===== src/rtl/bcd_counter_chain_if.sv =====
// Control/data bundle for the cascaded BCD counter: count controls and load value in, count and status out.
// No handshake; every field is sampled or updated on each rising clock edge.
interface bcd_counter_chain_if #(
  parameter int DIGITS = 4
);
  logic                  en;
  logic                  up;
  logic                  clr;
  logic                  load;
  logic [4*DIGITS-1:0]   din;
  logic [4*DIGITS-1:0]   z;
  logic                  tc;
  logic                  ovf;

  modport master (
    output en, up, clr, load, din,
    input  z, tc, ovf
  );

  modport slave (
    input  en, up, clr, load, din,
    output z, tc, ovf
  );
endinterface


===== src/rtl/bcd_counter_chain.sv =====
// Up/down chain of DIGITS decimal counters with clear, load, wrap or saturate at the limits.
// One-cycle latency to z and ovf, tc combinational; no backpressure, the count advances on every enabled edge.
module bcd_counter_chain #(
  parameter int DIGITS   = 4,
  parameter bit SATURATE = 1'b0
) (
  input logic                x,
  input logic                reset,
  bcd_counter_chain_if.slave bus
);
  localparam int W = 4 * DIGITS;

  logic [W-1:0] z_q;
  logic [W-1:0] cnt_nxt;
  logic [W-1:0] load_val;
  logic         ovf_q;
  logic         at_max;
  logic         at_min;
  logic         tc;
  logic         ripple;

  always_comb begin
    at_max = 1'b1;
    at_min = 1'b1;
    for (int k = 0; k < DIGITS; k++) begin
      if (z_q[4*k +: 4] != 4'd9) at_max = 1'b0;
      if (z_q[4*k +: 4] != 4'd0) at_min = 1'b0;
    end
  end

  assign tc = bus.en & (bus.up ? at_max : at_min);

  // Carry/borrow enters digit 0 and keeps rippling only through digits sitting at 9 (up) or 0 (down).
  always_comb begin
    cnt_nxt = z_q;
    ripple  = 1'b1;
    for (int k = 0; k < DIGITS; k++) begin
      if (ripple) begin
        if (bus.up) begin
          if (z_q[4*k +: 4] == 4'd9) begin
            cnt_nxt[4*k +: 4] = 4'd0;
          end else begin
            cnt_nxt[4*k +: 4] = z_q[4*k +: 4] + 4'd1;
            ripple            = 1'b0;
          end
        end else begin
          if (z_q[4*k +: 4] == 4'd0) begin
            cnt_nxt[4*k +: 4] = 4'd9;
          end else begin
            cnt_nxt[4*k +: 4] = z_q[4*k +: 4] - 4'd1;
            ripple            = 1'b0;
          end
        end
      end
    end
    if (SATURATE && tc) cnt_nxt = z_q;
  end

  always_comb begin
    load_val = '0;
    for (int k = 0; k < DIGITS; k++) begin
      load_val[4*k +: 4] = (bus.din[4*k +: 4] > 4'd9) ? 4'd0 : bus.din[4*k +: 4];
    end
  end

  always_ff @(posedge x or negedge reset) begin
    if (!reset) begin
      z_q   <= '0;
      ovf_q <= 1'b0;
    end else if (bus.clr) begin
      z_q   <= '0;
      ovf_q <= 1'b0;
    end else if (bus.load) begin
      z_q   <= load_val;
      ovf_q <= 1'b0;
    end else if (bus.en) begin
      z_q   <= cnt_nxt;
      ovf_q <= tc;
    end else begin
      ovf_q <= 1'b0;
    end
  end

  assign bus.z   = z_q;
  assign bus.tc  = tc;
  assign bus.ovf = ovf_q;
endmodule


===== src/flat_wrapper.sv =====
// flat-port wrapper written by rule: the top's interface ports become plain ports
module bcd_counter_chain_flat 
#(
  parameter int DIGITS   = 4,
  parameter bit SATURATE = 1'b0
)
  (x, reset, bus_en, bus_up, bus_clr, bus_load, bus_din, bus_z, bus_tc, bus_ovf);
  bcd_counter_chain_if #(.DIGITS(DIGITS)) bus_i ();
  input logic x;
  input logic reset;
  input wire logic [$bits(bus_i.en)-1:0] bus_en;
  input wire logic [$bits(bus_i.up)-1:0] bus_up;
  input wire logic [$bits(bus_i.clr)-1:0] bus_clr;
  input wire logic [$bits(bus_i.load)-1:0] bus_load;
  input wire logic [$bits(bus_i.din)-1:0] bus_din;
  output wire logic [$bits(bus_i.z)-1:0] bus_z;
  output wire logic [$bits(bus_i.tc)-1:0] bus_tc;
  output wire logic [$bits(bus_i.ovf)-1:0] bus_ovf;
  assign bus_i.en = bus_en;
  assign bus_i.up = bus_up;
  assign bus_i.clr = bus_clr;
  assign bus_i.load = bus_load;
  assign bus_i.din = bus_din;
  assign bus_z = bus_i.z;
  assign bus_tc = bus_i.tc;
  assign bus_ovf = bus_i.ovf;
  bcd_counter_chain #(.DIGITS(DIGITS), .SATURATE(SATURATE)) u_core (.x(x), .reset(reset), .bus(bus_i));
endmodule

===== config.mk =====
export PLATFORM = ihp-sg13g2
export DESIGN_NAME = bcd_counter_chain_flat
export DESIGN_NICKNAME = d
export VERILOG_FILES = /design/src/rtl/bcd_counter_chain_if.sv /design/src/rtl/bcd_counter_chain.sv /design/src/flat_wrapper.sv
export SDC_FILE = /design/constraint.sdc
export NUM_CORES = 1
export LEC_CHECK = 0
export BUFFER_PORTS_ARGS = -buffer_cell sg13g2_buf_4
export CAP_MARGIN = 20
export CORE_AREA = 18 18 106 109
export DETAILED_ROUTE_END_ITERATION = 8
export DIE_AREA = 0 0 124 127
export GPL_TIMING_DRIVEN = 0
export SLEW_MARGIN = 10
export SYNTH_ARGS = -nofsm -noshare
export SYNTH_HDL_FRONTEND = slang
export SYNTH_SLANG_ARGS = --single-unit

===== constraint.sdc =====
create_clock -name x -period 3.2 [get_ports x]
set_input_delay 0.96 -clock x [delete_from_list [all_inputs] [get_ports x]]
set_output_delay 0.96 -clock x [all_outputs]
set_load 0.02 [all_outputs]

==> flow_metrics.env <==
export IMPL_outcome="complete, no violations"
export IMPL_internal_power_w=0.0004406
export IMPL_fill_cells=471
export IMPL_synth_seq_cells=17
export IMPL_grt_usage_pct=7.042
export IMPL_post_cts_setup_buffer_count=0
export IMPL_num_antenna_cells=0
export IMPL_register_area_um2=832.8
export IMPL_period_share_pct=97.30
export IMPL_crit_chain="buf_8, buf_2, buf_4, buf_2, and2_1, nand4_1, nor4_2, nor2_1, nor3_1, buf_4"
export IMPL_cap_viol_max_count=0
export IMPL_grt_pass1_wl_um=12770
export IMPL_tightest_slew_ns=0.2716
export IMPL_clkPwrFrac_pct=19.7
export IMPL_synthCells=247
export IMPL_nets=339
export IMPL_cp_slowest_cell="nand4_1"
export IMPL_num_tap_cells=0
export IMPL_finalHoldViolations=0
export IMPL_relSlewSlack_pct=89.17
export IMPL_period_needed_ns=3.114
export IMPL_cp_num_buf_inv=5
export IMPL_cts_buffers=5
export IMPL_syn2layout_area_growth_pct=27.05
export IMPL_die_y_um=127
export IMPL_grt_pass1_vias=2072
export IMPL_yosys_top_cells_area="dfrbpq_1, o21ai_1, a21oi_1, a221oi_1, nor2_1"
export IMPL_fin_cells=318
export IMPL_synth_common_cells="o21ai_1, nor2_1, a21oi_1"
export IMPL_slowest_delay_ns=0.17
export IMPL_worst_setup_path_type="input pin to output port"
export IMPL_htreeDepth=2
export IMPL_grt_max_degree=9
export IMPL_multiInputGateArea_mm2=0.002034
export IMPL_postRouteWirelength_um=7878
export IMPL_endpoint_kind="output port"
export IMPL_cp_arrival_ns=2.15
export IMPL_cp_top_family="simple AND/OR/NAND/NOR gates"
export IMPL_drt_pass1_iter_count=4
export IMPL_place_gp_congestion=0.4953
export IMPL_port_buffers=38
export IMPL_seq_area_frac_synth_pct=26.70
export IMPL_p_sw_share_pct=26.61
export IMPL_root_buffer="buf_4"
export IMPL_path_clk_slew_ns=0.04
export IMPL_start_kind="input pin"
export IMPL_grt_antenna_before_repair=0
export IMPL_synth_cell_types=33
export IMPL_die_area_mm2=0.01575
export IMPL_core_area_mm2=0.007595
export IMPL_power_density_mw_per_mm2=151.6
export IMPL_hold_path_class="flip-flop to flip-flop"
export IMPL_grt_overflow_total=0
export IMPL_synth_nets=269
export IMPL_drive_above_1_share_pct=18.87
export IMPL_switchingPower_w=0.0001599
export IMPL_clockBufferDepth=2
export IMPL_finalWorstSetupSlack_ns=0.08648
export IMPL_start_util_pct=41.07
export IMPL_ios=40
export IMPL_avgRoutedWirePerCell_um=24.77
export IMPL_vdd_ir_drop_worst_uv=2078
export IMPL_skew_ns=0.002449
export IMPL_drv_fanout=0
export IMPL_syn_area_mm2=0.003119
export IMPL_ys_flop_type="dfrbpq_1"
export IMPL_vias_per_cell=6.506
export IMPL_setup_violations=0
export IMPL_clock_latency_ns=0.19
export IMPL_drc=0
export IMPL_combinationalPowerShare_pct=28.6
export IMPL_crit_fanout=8
export IMPL_pwr_share_seq_pct=51.7
export IMPL_yosys_area_top_type="dfrbpq_1"
export IMPL_yosysTopAreaCellShare_pct=26.70
export IMPL_worstPathRequired_ns=2.24
export IMPL_cts_sinks=17
export IMPL_avgSynthCellArea_um2=12.63
export IMPL_ys_warn_count=1
export IMPL_drv_slew=0
export IMPL_die_w_um=124
export IMPL_antenna_left=0
export IMPL_drtIter0Drc=212
export IMPL_vias=2069
export IMPL_power_leakage_nw=244.4
export IMPL_max_freq_ghz=0.3212
export IMPL_dpl_hpwl_um=6180
export IMPL_synth_most_common_cell="o21ai_1"
export IMPL_dp_cells=310
export IMPL_dp_slack_ns=-0.05748
export IMPL_cts_tree="done"
export IMPL_core_rowCount=23
[sequential cells by signal, indices dropped and copies added (netlist names)]
name and flops:
u_core.bus.ovf 1, u_core.bus.z 16
[final timing paths]
kind	from	end	slack [ns]	depth (start not counted)
setup reg to reg	u_core.bus.z[1]$_DFFE_PN0P_	u_core.bus.z[13]$_DFFE_PN0P_	1.70	7
hold / removal	u_core.bus.z[7]$_DFFE_PN0P_	u_core.bus.z[7]$_DFFE_PN0P_	0.37	2
setup / recovery	bus_up	bus_tc	0.09	10
max in group asynchronous	reset	u_core.bus.z[10]$_DFFE_PN0P_	1.91	2
hold reg to reg	u_core.bus.z[7]$_DFFE_PN0P_	u_core.bus.z[7]$_DFFE_PN0P_	0.37	2
min in group asynchronous	reset	u_core.bus.z[15]$_DFFE_PN0P_	0.96	1
[worst min-delay path, cell delays in order (launching register included)]
cell      delay, ns
dfrbpq_1       0.18
a21oi_1        0.08
a221oi_1       0.07
[metrics by stage]
stage / instance area [µm²] / TNS [ns] / hold slack (ns) / utilization [%] / total power (W)
6_report: 3963 / 0 / 0.3658 / 52.17 / 0.0006007
5_1_grt: 3963 / -0.01515 / 0.3836 / 52.17 / 0.0006307
4_1_cts: 3943 / 0 / 0.3634 / 51.91 / 0.0006014
3_5_place_dp: 3852 / -0.05748 / 0.3527 / 50.72 / 0.0004829
3_3_place_gp: 3671 / 0 / 0.3958 / 48.33 / 0.0004738
2_1_floorplan: 3119 / 0 / 0.4129 / - / 0.0004143
[layout by cell type (no fill, tap or decap), types with 3 or more instances in the layout]
| master | count |
|---|---|
| or2_1 | 7 |
| nand2_1 | 10 |
| nor2b_1 | 6 |
| nand3b_1 | 9 |
| nor2_1 | 20 |
| nand3_1 | 13 |
| o21ai_1 | 24 |
| nand2b_1 | 8 |
| a221oi_1 | 10 |
| xor2_1 | 3 |
| nand4_1 | 8 |
| a22oi_1 | 6 |
| a21o_1 | 4 |
| buf_1 | 35 |
| nor4_1 | 8 |
| mux2_1 | 3 |
| a21oi_1 | 19 |
| nor3_1 | 13 |
| xnor2_1 | 5 |
| buf_4 | 46 |
| inv_1 | 15 |
| buf_2 | 5 |
| dfrbpq_1 | 17 |
| or4_1 | 3 |
| and2_1 | 9 |
[power by group through the flow]
stage / Sequential (W) / Clock, W / Combinational [W]
2_1_floorplan: 0.000321 / 0 / 0.0000931
3_3_place_gp: 0.000316 / 0 / 0.000158
3_5_place_dp: 0.000314 / 0 / 0.000169
4_1_cts: 0.000311 / 0.000121 / 0.000170
5_1_grt: 0.000312 / 0.000131 / 0.000188
6_report: 0.000311 / 0.000118 / 0.000172
[cells by family (layout without fill, tap and decap cells)]
logic type	count (synthesis)	after routing	share of synthesized area (%)
mux	3	3	1.745
xor+xnor	8	8	3.723
compound gates	64	64	21.34
simple gates	123	123	37.82
flops	17	17	26.70
buf+inv	32	103	8.668
[cell type report]
cell class | count | share of cell area, %
clock buffer | 5 | 1.832
inverter | 12 | 1.648
timing repair buffer | 63 | 18.59
multi-input combinational | 198 | 51.33
sequential | 17 | 21.02
clock inverter | 3 | 0.4121
buffer | 20 | 5.174
[per-layer routing]
metal,GRT usage (%),wire (µm),vias to the layer above
Metal4,0,354,2
Metal1,-,-,1056
Metal3,11.15,3473,77
Metal5,0,9,-
Metal2,17.96,4042,934
[what timing repair did]
item / 4_1_cts / 5_1_grt
endpoints found under the setup margin: 1 / 1
gates cloned: 0 / 0
hold buffers: 0 / 0
gates resized for setup: 1 / 3
Note: power is estimated with default switching activity, not from simulation.
